--- src/rtl/mem_arb_pkg.sv ---
// Shared types and constants for the I-cache/D-cache main-memory arbiter.
package mem_arb_pkg;

  typedef enum logic [1:0] {
    IDLE  = 2'd0,
    ISSUE = 2'd1,
    WAIT  = 2'd2,
    RESP  = 2'd3
  } state_e;

  typedef enum logic {
    REQ_IC = 1'b0,
    REQ_DC = 1'b1
  } req_id_e;

  localparam int unsigned MEM_LAT_DEF = 4;
  localparam int unsigned GNT_CNT_W   = 16;
  localparam logic [GNT_CNT_W-1:0] GNT_CNT_SAT = 16'hFFFF;

  // Grant counters stick at full scale instead of wrapping.
  function automatic logic [GNT_CNT_W-1:0] sat_inc(input logic [GNT_CNT_W-1:0] v);
    return (v == GNT_CNT_SAT) ? v : v + GNT_CNT_W'(1);
  endfunction

endpackage

--- src/rtl/mem_arb_lat_cnt.sv ---
// Loadable down-counter timing the memory access latency; last_c flags a count of one.
module mem_arb_lat_cnt #(
  parameter int unsigned W = 3
) (
  input  logic         clk,
  input  logic         rst_n,
  input  logic         load,
  input  logic [W-1:0] load_val,
  input  logic         dec,
  output logic         last_c
);

  logic [W-1:0] cnt_q, cnt_d;

  always_comb begin
    cnt_d = cnt_q;
    if (load) begin
      cnt_d = load_val;
    end else if (dec && (cnt_q != '0)) begin
      cnt_d = cnt_q - W'(1);
    end
  end

  always_ff @(posedge clk or negedge rst_n) begin
    if (!rst_n) begin
      cnt_q <= '0;
    end else begin
      cnt_q <= cnt_d;
    end
  end

  assign last_c = (cnt_q == W'(1));

endmodule

--- src/rtl/mem_arbiter.sv ---
// Shares one main-memory port between I-cache and D-cache miss paths.
// Define MEM_ARB_RR_EN for round-robin tie breaking; otherwise the D-cache wins ties.
module mem_arbiter
  import mem_arb_pkg::*;
#(
  parameter int unsigned ADDR_W  = 16,
  parameter int unsigned DATA_W  = 16,
  parameter int unsigned MEM_LAT = MEM_LAT_DEF
) (
  input  logic                 clk,
  input  logic                 rst_n,
  input  logic                 ic_req,
  input  logic [ADDR_W-1:0]    ic_addr,
  output logic                 ic_done,
  output logic [DATA_W-1:0]    ic_rdata,
  input  logic                 dc_req,
  input  logic                 dc_wr,
  input  logic [ADDR_W-1:0]    dc_addr,
  input  logic [DATA_W-1:0]    dc_wdata,
  output logic                 dc_done,
  output logic [DATA_W-1:0]    dc_rdata,
  output logic                 mem_en,
  output logic                 mem_wr,
  output logic [ADDR_W-1:0]    mem_addr,
  output logic [DATA_W-1:0]    mem_wdata,
  input  logic [DATA_W-1:0]    mem_rdata,
  input  logic                 mem_stall,
  output logic [GNT_CNT_W-1:0] ic_grant_cnt,
  output logic [GNT_CNT_W-1:0] dc_grant_cnt
);

  localparam int unsigned CNT_W = $clog2(MEM_LAT + 1);

  state_e                state_q, state_d;
  req_id_e               id_q, id_d, win_c;
  logic                  wr_q, wr_d;
  logic [ADDR_W-1:0]     addr_q, addr_d;
  logic [DATA_W-1:0]     wdata_q, wdata_d;
  logic                  mem_en_q, mem_en_d;
  logic                  ic_done_q, ic_done_d, dc_done_q, dc_done_d;
  logic [DATA_W-1:0]     ic_rdata_q, ic_rdata_d, dc_rdata_q, dc_rdata_d;
  logic [GNT_CNT_W-1:0]  ic_grant_cnt_q, ic_grant_cnt_d, dc_grant_cnt_q, dc_grant_cnt_d;
  logic                  cnt_load_c, cnt_dec_c, cnt_last_c;
`ifdef MEM_ARB_RR_EN
  req_id_e               last_q, last_d;
`endif

  // Winner selection; only differs between builds when both requesters are present.
  always_comb begin
    win_c = dc_req ? REQ_DC : REQ_IC;
`ifdef MEM_ARB_RR_EN
    if (ic_req && dc_req) begin
      win_c = (last_q == REQ_DC) ? REQ_IC : REQ_DC;
    end
`endif
  end

  always_comb begin
    state_d        = state_q;
    id_d           = id_q;
    wr_d           = wr_q;
    addr_d         = addr_q;
    wdata_d        = wdata_q;
    mem_en_d       = 1'b0;
    ic_done_d      = 1'b0;
    dc_done_d      = 1'b0;
    ic_rdata_d     = ic_rdata_q;
    dc_rdata_d     = dc_rdata_q;
    ic_grant_cnt_d = ic_grant_cnt_q;
    dc_grant_cnt_d = dc_grant_cnt_q;
    cnt_load_c     = 1'b0;
    cnt_dec_c      = 1'b0;
`ifdef MEM_ARB_RR_EN
    last_d         = last_q;
`endif
    case (state_q)
      IDLE: begin
        if (ic_req || dc_req) begin
          id_d     = win_c;
          addr_d   = (win_c == REQ_DC) ? dc_addr : ic_addr;
          wr_d     = (win_c == REQ_DC) && dc_wr;
          wdata_d  = (win_c == REQ_DC) ? dc_wdata : '0;
          if (win_c == REQ_DC) begin
            dc_grant_cnt_d = sat_inc(dc_grant_cnt_q);
          end else begin
            ic_grant_cnt_d = sat_inc(ic_grant_cnt_q);
          end
`ifdef MEM_ARB_RR_EN
          last_d   = win_c;
`endif
          mem_en_d = 1'b1;
          state_d  = ISSUE;
        end
      end
      ISSUE: begin
        if (mem_stall) begin
          mem_en_d = 1'b1;
        end else begin
          cnt_load_c = 1'b1;
          state_d    = WAIT;
        end
      end
      WAIT: begin
        cnt_dec_c = 1'b1;
        if (cnt_last_c) begin
          // Writes return zero rather than whatever the bus carries.
          if (id_q == REQ_DC) begin
            dc_rdata_d = wr_q ? '0 : mem_rdata;
            dc_done_d  = 1'b1;
          end else begin
            ic_rdata_d = mem_rdata;
            ic_done_d  = 1'b1;
          end
          state_d = RESP;
        end
      end
      RESP: begin
        state_d = IDLE;
      end
      default: begin
        state_d = IDLE;
      end
    endcase
  end

  always_ff @(posedge clk or negedge rst_n) begin
    if (!rst_n) begin
      state_q        <= IDLE;
      id_q           <= REQ_IC;
      wr_q           <= 1'b0;
      addr_q         <= '0;
      wdata_q        <= '0;
      mem_en_q       <= 1'b0;
      ic_done_q      <= 1'b0;
      dc_done_q      <= 1'b0;
      ic_rdata_q     <= '0;
      dc_rdata_q     <= '0;
      ic_grant_cnt_q <= '0;
      dc_grant_cnt_q <= '0;
    end else begin
      state_q        <= state_d;
      id_q           <= id_d;
      wr_q           <= wr_d;
      addr_q         <= addr_d;
      wdata_q        <= wdata_d;
      mem_en_q       <= mem_en_d;
      ic_done_q      <= ic_done_d;
      dc_done_q      <= dc_done_d;
      ic_rdata_q     <= ic_rdata_d;
      dc_rdata_q     <= dc_rdata_d;
      ic_grant_cnt_q <= ic_grant_cnt_d;
      dc_grant_cnt_q <= dc_grant_cnt_d;
    end
  end

`ifdef MEM_ARB_RR_EN
  // Pointer starts at D-cache so the first tie after reset goes to the I-cache.
  always_ff @(posedge clk or negedge rst_n) begin
    if (!rst_n) begin
      last_q <= REQ_DC;
    end else begin
      last_q <= last_d;
    end
  end
`endif

  mem_arb_lat_cnt #(
    .W(CNT_W)
  ) u_lat_cnt (
    .clk     (clk),
    .rst_n   (rst_n),
    .load    (cnt_load_c),
    .load_val(CNT_W'(MEM_LAT)),
    .dec     (cnt_dec_c),
    .last_c  (cnt_last_c)
  );

  assign mem_en       = mem_en_q;
  assign mem_wr       = wr_q;
  assign mem_addr     = addr_q;
  assign mem_wdata    = wdata_q;
  assign ic_done      = ic_done_q;
  assign dc_done      = dc_done_q;
  assign ic_rdata     = ic_rdata_q;
  assign dc_rdata     = dc_rdata_q;
  assign ic_grant_cnt = ic_grant_cnt_q;
  assign dc_grant_cnt = dc_grant_cnt_q;

endmodule

--- config.mk ---
export PLATFORM = asap7
export DESIGN_NAME = mem_arbiter
export DESIGN_NICKNAME = d
export VERILOG_FILES = /design/src/rtl/mem_arb_pkg.sv /design/src/rtl/mem_arb_lat_cnt.sv /design/src/rtl/mem_arbiter.sv
export SDC_FILE = /design/constraint.sdc
export NUM_CORES = 1
export LEC_CHECK = 0
export BUFFER_PORTS_ARGS = -buffer_cell BUFx3_ASAP7_75t_R
export CORE_MARGIN = 1
export CORE_UTILIZATION = 50
export CORNER = BC
export CTS_CLUSTER_DIAMETER = 25
export DETAILED_ROUTE_END_ITERATION = 12
export PLACE_DENSITY = 0.81
export SLEW_MARGIN = 20
export SYNTH_ARGS = -nofsm -noshare
export SYNTH_HDL_FRONTEND = slang
export SYNTH_SLANG_ARGS = --single-unit
export TNS_END_PERCENT = 20
--- constraint.sdc ---
# times in ps, capacitances in fF
create_clock -name clk -period 210 [get_ports clk]
set_input_delay 10.5 -clock clk [delete_from_list [all_inputs] [get_ports clk]]
set_output_delay 10.5 -clock clk [all_outputs]
set_load 2 [all_outputs]
; After elaboration in Yosys (flattened, before gate mapping)
; Cells that the tools add are included.
[word_totals]
register_bits = 106
out_inout_bits = 100
[classes]
addsub = 3
eq_ne = 9
n_mux = 22
bitwise = 4
reduce_logical = 12
[ops]
columns = op, count
row1 = $mux W16, 3
row2 = $add A16 B1 Y16 const B, 2
row3 = $eq A16 B16 Y1 const B, 2
row4 = $mux W1, 12
row5 = $reduce_and A3 Y1, 3
row6 = $pmux W2 S4, 1
row7 = $reduce_and A4 Y1, 2
row8 = $mux W2, 3
row9 = $mux W3, 2
row10 = $ne A2 B2 Y1 const B, 3
row11 = $eq A2 B2 Y1 const B, 2
row12 = $not A1 Y1, 4
row13 = $eq A3 B1 Y1 const B, 1
row14 = $reduce_bool A3 Y1, 1
row15 = $sub A3 B1 Y3 const B, 1
row16 = $eq A2 B1 Y1 const B, 1
row17 = $logic_and A1 B1 Y1, 2
row18 = $logic_not A2 Y1, 1
row19 = $pmux W1 S2, 1
row20 = $reduce_and A2 Y1, 1
row21 = $reduce_bool A2 Y1, 1
row22 = $logic_or A1 B1 Y1, 1

; Logic depth before layout (Yosys ltp)
; Gate-level depths: netlist of the first run.
[logic_depth]
depth_word = 5
ltp_mapped = 8

; Modules after synthesis
; A second synthesis of the first run with hierarchy kept.
[hier_totals]
cells_unflattened = 483
hier_area_um2 = 71.938
[by_module_without_submodules]
columns = mod, instances, cells_per_inst, area_per_inst_um2
row1 = mem_arbiter, 1, 464, 69.357
row2 = mem_arb_lat_cnt, 1, 19, 2.581

; Worst setup path before layout of the first run
; No wires, ideal clock.
[synth_path]
kind = flip-flop to flip-flop
start = reg state_q[0]
end = reg ic_grant_cnt_q[13] (netlist: ic_grant_cnt[13])
setup_time_ps = 15.4
arrival_ps = 180.2
t_required_ps = 194.6
slack_ps = 14.5
stages_incl_launch_ff = 8
n_path_buf = 2
period_less_slack_ps = 195.5
cell_sequence = DFFASRHQNx1 BUFx6f INVx4 OR4x1 AO21x2 BUFx6f OR5x1 XNOR2x1
[synth_via]
elab_chain_len = 2
[synth_lines]
columns = element, line_no
row1 = start: declaration, mem_arbiter.sv:34  ; state_e state_q, state_d;
row2 = start signal: assignment, mem_arbiter.sv:141  ; state_q <= state_d;
row3 = $logic_not A2 Y1, mem_arbiter.sv:76  ; case (state_q)
row4 = $reduce_and A4 Y1 (no line), -
row5 = end signal: assignment, mem_arbiter.sv:151  ; ic_grant_cnt_q <= ic_grant_cnt_d;
row6 = end: declaration, mem_arbiter.sv:42  ; logic [GNT_CNT_W-1:0] ic_grant_cnt_q, ic_grant_cnt_d, dc_grant_cnt_q, dc_grant_cnt_d;
; Every way passes these cells.
; A chain may end at the register's enable or synchronous reset.

; Final worst setup path of the first run
[layout_path]
start = reg state_q[1]
end = reg ic_grant_cnt_q[11] (netlist: ic_grant_cnt[11])
; The elaborated chain is that of the path after synthesis.

==> impl_metrics.tcl, run 1 <==
set metrics [dict create \
    outcome "finished, final reports clean" \
    ys_types 33 \
    setup-tns-final_ps 0 \
    overflow 0 \
    yosys.area_share.xor_xnor_pct 4.948 \
    skew_ps 4.425 \
    min_path_type "in2reg" \
    wl_um 2013 \
    cp-start-kind "flop" \
    initial_core_util_pct 50.71 \
    htree_num_levels 3 \
    synth_top_area_share_pct 55.89 \
    power_leakage_nw 56.75 \
    diodes 0 \
    place_hpwl_um 1233 \
    fillers 614 \
    yosysTopAreaCell "DFFASRHQNx1" \
    slowest_stage "DFFASRHQNx1" \
    synth-compound-area-share_pct 13.75 \
    synth.most_common_cell "INVx1" \
    instances_no_fill 1033 \
    grt_pass1_wl_um 3124 \
    p_per_area_nw_per_um2 30180 \
    ys_ff_latch 106 \
    via_count 6529 \
    fp-row-count 44 \
    postSynthCellCount 475 \
    die_h_um 13.99 \
    arrival_ps 244 \
    worstMarginPinSlew_ps 177.0 \
    timing.hold.ws_ps 2.956 \
    pin_count 170 \
    cts_root_buffer "BUFx4" \
    maxSlewViolCount 0 \
    drive_above_1_share_pct 47.62 \
    synth_flop_cell "DFFASRHQNx1" \
    synthTopCellsByArea "DFFASRHQNx1, INVx1, AO21x1" \
    nets 1010 \
    post_cts_resize_count 0 \
    via_per_inst 6.320 \
    drcViolationCount 0 \
    finalHoldViolCount 0 \
    worstSetupEndpointType "flop" \
    placed_area_um2 94.65 \
    drt_iter0_drc 172 \
    cts_tree "done" \
    cts.sinks 106 \
    drv_cap 0 \
    synth_top_cells_by_count "INVx1, DFFASRHQNx1, AO21x1" \
    place_congestion 0.5482 \
    place_worst_setup_slack_ps 7.332 \
    die_area_um2 195.7 \
    drt_first_pass_iters 4 \
    fin_crit_sh_pct 98.26 \
    fmax_mhz 4846 \
    synthAdderAreaFrac_pct 0 \
    path_class "reg2reg" \
    peakVddDrop_mv 8.998 \
    grt_max_degree 45 \
    crit_chain "BUFx3 > INVx5 > OR4x1 > AO21x2 > OR3x1 > XNOR2x2" \
    synth_comb_area_leader "simple AND/OR/NAND/NOR gates" \
    finalSetupViolCount 0 \
    areaGrowthSynthToFinish_pct 51.69 \
    synth_area_um2 71.89 \
    clk_latency_ps 51 \
    die_w_um 13.99 \
    seq_area_frac_synth_pct 55.89 \
    avgSynthCellArea_um2 0.1514 \
    cts_made_buffers 9 \
    min_period_ps 206.4 \
    final_area_um2 109.1 \
    grt_pass1_vias 6455 \
    ant_nets 0 \
    yosys_warnings 1 \
    async_reset_ff_share_pct 100.0 \
    clockBufferDepth 2 \
    relSlewSlack_pct 44.70 \
    grt_use_total_pct 12.56 \
    cp.required_ps 248 \
    setup_ws_ps 3.649 \
    clk_pin_slew_ps 25 \
    synth-simple-area-share_pct 15.98 \
    place_inst 845 \
    port_buffers 169 \
    slowest_delay_ps 49 \
    core_um2 141.8 \
    crit_fanout 11 \
    wl_per_cell_um 1.949 \
]
[path summary, 6_finish.rpt]
kind,cells past startpoint,startpoint,slack [ps],end
worst min-delay path,5,mem_rdata[14],3,dc_rdata[14]
worst min register to register,1,mem_addr[12],40,mem_addr[12]
max in group asynchronous,5,rst_n,134,dc_grant_cnt[15]
min in group asynchronous,5,rst_n,10,mem_addr[6]
worst max-delay path,6,state_q[1],4,ic_grant_cnt[11]
worst max register to register,6,state_q[1],4,ic_grant_cnt[11]
[kinds of logic after synthesis]
family                    after synthesis
buffers and inverters                 132
DFF                                   106
and+or+nand+nor                       122
other                                   1
AOI/OAI and AO/OA                      92
xor gates and xnor gates               22
[registers in the layout (all words and copies together) (netlist names)]
signal and flops:
mem_addr 16, dc_rdata 16, dc_grant_cnt 16, ic_rdata 16, id_q 1, dc_done 1, ic_done 1, ic_grant_cnt 16
mem_wr 1, u_lat_cnt.cnt_q 3, mem_en 1, state_q 2, mem_wdata 16
[layer usage]
layer	part of all wire [%]	routed length (um)	track usage (%)
M4	10	201	2.839
M7	0	0	0
M5	8.5	171	6.803
M6	0	0	0
M3	53	1073	27.75
M2	28	567	23.93
[critical path: cells and delay by family (launching register included)]
family | cells | cell delay (ps)
AND/OR/NAND/NOR | 2 | 62
flip-flops | 1 | 49
AO/OA/AOI/OAI | 1 | 33
buffers and inverters | 2 | 25
XOR/XNOR | 1 | 23
[final cells by class]
class	count	area, um^2	area share [%]
Tie cell	106	4.636	4.251
Timing Repair Buffer	368	29.90	27.42
Multi-Input combinational cell	236	24.93	22.86
Tap cell	88	2.566	2.353
Clock inverter	5	0.4374	0.4011
Sequential cell	106	40.18	36.85
Inverter	113	5.074	4.652
Clock buffer	11	1.327	1.217
[stage by stage]
step	util, %	power (mW)
after floorplan	-	2.058
after global placement	66.76	2.583
after detailed placement	66.76	2.606
after CTS	76.70	3.226
after global routing	76.92	3.384
final	76.92	3.291
[report_power, final]
group | internal (mW) | switching (mW) | total [mW]
registers | 1.01 | 0.156 | 1.17
clock network | 0.173 | 0.265 | 0.438
logic | 0.898 | 0.790 | 1.69
[cells in the final DEF, fill, tap and decap left out, types with 2 or more instances in the layout]
master,instances
XNOR2x1,2
INVx5,2
OR4x1,20
INVx3,2
BUFx3,196
OAI21x1,8
AO221x1,12
OR5x1,4
NOR2x1,9
TIEHIx1,106
BUFx2,169
AO21x1,40
BUFx4,9
AOI21x1,4
OA211x2,4
OR2x2,9
AND3x1,33
NAND2x1,8
OR3x1,13
OA21x2,5
AND2x2,21
DFFASRHQNx1,106
NAND2x2,2
INVx4,4
INVx1,110
BUFx6f,3
XNOR2x2,20
AO32x1,17
[what timing repair did]
action	CTS	global route
hold buffers	169	0
endpoints found under the hold margin	114	0
setup buffers	0	3
endpoints found under the setup margin	0	41
(Power assumes the default switching activity.)
==> run 2: changes to the inputs <==
--- a/config.mk
+++ b/config.mk
@@ -11,7 +11,7 @@
 export CORNER = BC
 export CTS_CLUSTER_DIAMETER = 25
 export DETAILED_ROUTE_END_ITERATION = 12
-export PLACE_DENSITY = 0.81
+export PLACE_DENSITY = 0.77
 export SLEW_MARGIN = 20
 export SYNTH_ARGS = -nofsm -noshare
 export SYNTH_HDL_FRONTEND = slang
==> constraint.sdc (replaced) <==
# times in ps, capacitances in fF
create_clock -name clk -period 210 [get_ports clk]
set_input_delay 31.5 -clock clk [delete_from_list [all_inputs] [get_ports clk]]
set_output_delay 31.5 -clock clk [all_outputs]
set_load 2 [all_outputs]
==> run 2 against run 1 <==
Effect of this change:
- non-clock buffer count is 121 lower
- clock skew is 0.61 ps lower
- combinational power is 15% lower
- largest power group unchanged
- worst hold slack better by 0.63 ps
- global-route usage is 2.5 points lower
- cell area is 8.3% lower
- maximum frequency is 1.9% higher
==> impl_metrics.tcl, run 2 (synthesis gave the netlist of run 1 again) <==
set metrics [dict create \
    min_path_type "in2reg" \
    wl_per_cell_um 1.799 \
    pin_count 170 \
    power_leakage_nw 51.07 \
    cts_root_buffer "BUFx4" \
    via_count 5773 \
    cts.sinks 106 \
    crit_top_cell "BUFx3" \
    maxSlewViolCount 0 \
    wl_um 1637 \
    cp.required_ps 246 \
    skew_ps 3.815 \
    fmax_mhz 4936 \
    cts_made_buffers 9 \
    slowest_stage "DFFASRHQNx1" \
    crit_fanout 10 \
    place_worst_setup_slack_ps 2.910 \
    overflow 0 \
    grt_setup_unrepaired "no" \
    finalSetupViolCount 0 \
    nets 889 \
    final_common_cell "BUFx3" \
    core_um2 141.8 \
    clk_latency_ps 49 \
    finalHoldViolCount 0 \
    critPathBufInv 3 \
    clockBufferDepth 2 \
    setup_ws_ps 7.411 \
    grt_max_degree 43 \
    cp-start-kind "flop" \
    cp_top_family "flip-flops" \
    ant_nets 0 \
    peakVddDrop_mv 7.282 \
    finalPower_mw 3.034 \
    rrSetupSlack_ps 7 \
    drv_cap 0 \
    die_h_um 13.99 \
    slowest_delay_ps 62 \
    drt_iter0_drc 126 \
    grt_use_total_pct 10.11 \
    timing.hold.ws_ps 3.582 \
    die_w_um 13.99 \
    grt_pass1_vias 5587 \
    place_hpwl_um 1225 \
    outcome "finished, final reports clean" \
    crit_chain "BUFx3 > AND5x2 > NAND2x2 > INVx1 > BUFx3 > AO21x1" \
    min_from "ic_addr[3]" \
    arrival_ps 239 \
    r2r-start "state_q[0]" \
    drive_above_1_share_pct 39.90 \
    layout_common_cells "BUFx3, INVx1, DFFASRHQNx1, TIEHIx1, BUFx2" \
    initial_core_util_pct 50.71 \
    min_period_ps 202.6 \
    diodes 0 \
    areaGrowthSynthToFinish_pct 39.16 \
    cp-startpoint "state_q[0]" \
    drcViolationCount 0 \
    fillers 741 \
    worstSetupEndpointType "flop" \
    grt_pass1_wl_um 2573 \
    place_inst 842 \
    via_per_inst 6.344 \
    place_congestion 0.5928 \
    worstMarginPinSlew_ps 111.5 \
    die_area_um2 195.7 \
    setup-tns-final_ps 0 \
    cts_tree "done" \
    p_per_area_nw_per_um2 30330 \
    relSlewSlack_pct 65.16 \
    drt_first_pass_iters 4 \
    fp-row-count 44 \
    port_buffers 169 \
    clk_pin_slew_ps 22 \
    instances_no_fill 910 \
    path_class "reg2reg" \
    fin_crit_sh_pct 96.47 \
    htree_num_levels 3 \
]
run 2: where the power goes:
group	internal (mW)	leakage (nW)	switching (mW)
clock	0.178	1.35	0.248
combinational	0.747	38.0	0.689
sequential	1.01	11.7	0.163
total	1.93	51.1	1.10
run 2: final timing paths:
check | end | cells after the start
setup / recovery | ic_rdata[5] | 6
hold / removal | mem_addr[3] | 3
setup reg to reg | ic_rdata[5] | 6
hold reg to reg | mem_addr[13] | 1
max in group asynchronous | mem_addr[0] | 4
min in group asynchronous | mem_wdata[11] | 3
run 2: worst register-to-register path, delay by kind of cell, from the launching register on:
kind	cells	stage delay, ps
AOI/OAI and AO/OA	1	17
buffers and inverters	3	59
DFF	1	62
and+or+nand+nor	2	51
run 2: stage by stage:
step	instance area, um^2	util (%)
3_5_place_dp	94.33	66.54
4_1_cts	99.51	70.19
6_report	100.0	70.57
3_3_place_gp	94.33	66.54
5_1_grt	100.0	70.57
2_1_floorplan	76.49	-
run 2: final cells by class:
class / instances / area (um^2) / share of cell area [%]
sequential: 106 / 40.18 / 40.16
multi-input combinational: 236 / 24.95 / 24.93
timing repair buffer: 247 / 20.98 / 20.97
inverter: 113 / 5.074 / 5.071
tie: 106 / 4.636 / 4.634
tap: 88 / 2.566 / 2.565
clock buffer: 11 / 1.385 / 1.384
clock inverter: 3 / 0.2770 / 0.2769
run 2: repair_timing:
action	CTS	global route
endpoints found under the hold margin	86	8
gates resized for setup	0	1
setup buffers	1	2
hold buffers	47	4
setup endpoints to repair	2	13
run 2: per-layer routing:
layer	wire [um]	part of all wire (%)	vias to the layer above	GRT usage, %
M6	0	0	4	0
M5	136	8.3	4	5.097
M2	508	31	3066	20.62
M7	0	0	-	0
M4	154	9.4	131	2.676
M1	-	-	2131	-
M3	838	51	437	21.19
==> run 3: changes to the inputs <==
--- a/config.mk
+++ b/config.mk
@@ -6,6 +6,7 @@
 export NUM_CORES = 1
 export LEC_CHECK = 0
 export BUFFER_PORTS_ARGS = -buffer_cell BUFx3_ASAP7_75t_R
+export CORE_ASPECT_RATIO = 0.75
 export CORE_MARGIN = 1
 export CORE_UTILIZATION = 50
 export CORNER = BC
==> run 3 against run 2 <==
Effect of this change:
- sequential power about the same
- sequential share of layout area is 0.088 points higher
- die area is 0.26% higher
- clock-buffer cell count shrank 1
- power fell by 1.7%
- worst setup slack worse by 0.47 ps
- global-route usage is 0.27 points higher
- clock skew decreased by 0.22 ps
- non-clock buffer count grew 4
- critical path type unchanged
==> impl_metrics.tcl, run 3 (synthesis gave the netlist of run 1 again) <==
set metrics [dict create \
    clk_latency_ps 50 \
    die_h_um 12.39 \
    slowest_delay_ps 60 \
    outcome "finished, final reports clean" \
    cts.sinks 106 \
    fp-row-count 38 \
    initial_core_util_pct 50.89 \
    r2r-end "ic_grant_cnt[11]" \
    clk_pin_slew_ps 22 \
    p_per_area_nw_per_um2 29890 \
    place_worst_setup_slack_ps 11.88 \
    nets 893 \
    cts_setup_buffers 0 \
    use_m2_pct 23.05 \
    min_period_ps 203.1 \
    critPathBufInv 1 \
    pin_count 170 \
    grt_max_degree 37 \
    drive_above_1_share_pct 40.15 \
    crit_fanout 11 \
    grt_pass1_wl_um 2619 \
    fin_crit_sh_pct 96.70 \
    r2r-start "state_q[1]" \
    grt_use_total_pct 10.38 \
    drv_cap 0 \
    peakVddDrop_mv 9.025 \
    cts_made_buffers 9 \
    overflow 0 \
    finalHoldViolCount 0 \
    cp-startpoint "state_q[1]" \
    grt_pass1_vias 5435 \
    setup_ws_ps 6.936 \
    gr-usage-m4_pct 6.849 \
    die_w_um 15.85 \
    path_depth 5 \
    fmax_mhz 4925 \
    cp.required_ps 247 \
    ant_nets 0 \
    power_leakage_nw 50.93 \
    wl_um 1689 \
    place_congestion 0.5788 \
    htree_num_levels 3 \
    endpoint "ic_grant_cnt[11]" \
    cp_top_family "simple AND/OR/NAND/NOR gates" \
    via_count 5742 \
    place_inst 831 \
    min_path_type "in2reg" \
    worstMarginPinSlew_ps 91.91 \
    core_um2 141.3 \
    cts_root_buffer "BUFx4" \
    instances_no_fill 903 \
    place_hpwl_um 1225 \
    layout_common_cells "BUFx3, INVx1, DFFASRHQNx1, TIEHIx1, BUFx2" \
    port_buffers 169 \
    crit_chain "INVx5 > OR4x1 > AO21x2 > OR3x1 > XNOR2x2" \
    via_per_inst 6.359 \
    clockBufferDepth 2 \
    die_area_um2 196.3 \
    rrSetupSlack_ps 7 \
    cts_tree "done" \
    grt.busiest_layer "M2" \
    maxSlewViolCount 0 \
    areaGrowthSynthToFinish_pct 38.86 \
    finalPower_mw 2.984 \
    diodes 0 \
    path_class "reg2reg" \
    worstRegToRegCells 5 \
    setup-tns-final_ps 0 \
    finalSetupViolCount 0 \
    slowest_stage "DFFASRHQNx1" \
    final_common_cell "BUFx3" \
    grt_setup_unrepaired "no" \
    relSlewSlack_pct 71.28 \
    drcViolationCount 0 \
    skew_ps 3.591 \
    cp-start-kind "flop" \
    drt_iter0_drc 229 \
    arrival_ps 241 \
    worstSetupEndpointType "flop" \
    m3_usage_pct 19.29 \
    drt_first_pass_iters 4 \
    wl_per_cell_um 1.870 \
    timing.hold.ws_ps 3.435 \
]
## run 3: how the worst min path moves through the flow
stage / from / to / slack (ps) / cells past startpoint
5_1_grt: ic_addr[3] / mem_addr[3] / 0.6 / 3
3_5_place_dp: mem_addr[15] / mem_addr[15] / 40 / 1
2_1_floorplan: rst_n / dc_done / 15 / 0
4_1_cts: ic_addr[8] / mem_addr[8] / 0.2 / 3
6_report: ic_addr[3] / mem_addr[3] / 3 / 3
3_3_place_gp: mem_addr[15] / mem_addr[15] / 39 / 1
## run 3: routing by layer
metal	up-vias	routed length [um]
M4	87	281
M2	3023	561
M3	493	785
M5	0	60
M7	-	0
M1	2139	-
M6	0	0
## run 3: where the power goes
part / total [mW] / internal [mW] / switching [mW] / leakage, nW
clock network: 0.373 / 0.123 / 0.251 / 0.989
logic: 1.45 / 0.749 / 0.704 / 38.2
registers: 1.16 / 1.01 / 0.148 / 11.7
## run 3: final cells by class
cell class / count / area, um^2
multi-input cells: 236 / 24.93
inverters: 113 / 5.074
tie cells: 106 / 4.636
flip-flops and latches: 106 / 40.18
fillers: 701 / 41.45
well taps: 76 / 2.216
clock inverters: 5 / 0.3791
clock buffers: 10 / 0.9914
repair buffers: 251 / 21.42
## run 3: timing repair
item,4_1_cts,5_1_grt
hold buffers,46,11
gates resized for setup,0,0
endpoints found under the hold margin,87,18
## run 3: worst register-to-register path: cells and delay by family, from the launching register on
kind | cells | stage delay [ps]
buffers and inverters | 1 | 11
and+or+nand+nor | 2 | 64
xor gates and xnor gates | 1 | 23
AOI/OAI and AO/OA | 1 | 33
DFF | 1 | 60
## run 3: through the flow
| stage | util, % | area [um^2] |
|---|---|---|
| finish | 70.66 | 99.83 |
| global route | 70.66 | 99.83 |
| CTS | 70.09 | 99.03 |
| detailed placement | 66.75 | 94.30 |
| global placement | 66.75 | 94.30 |
| floorplan | - | 76.49 |
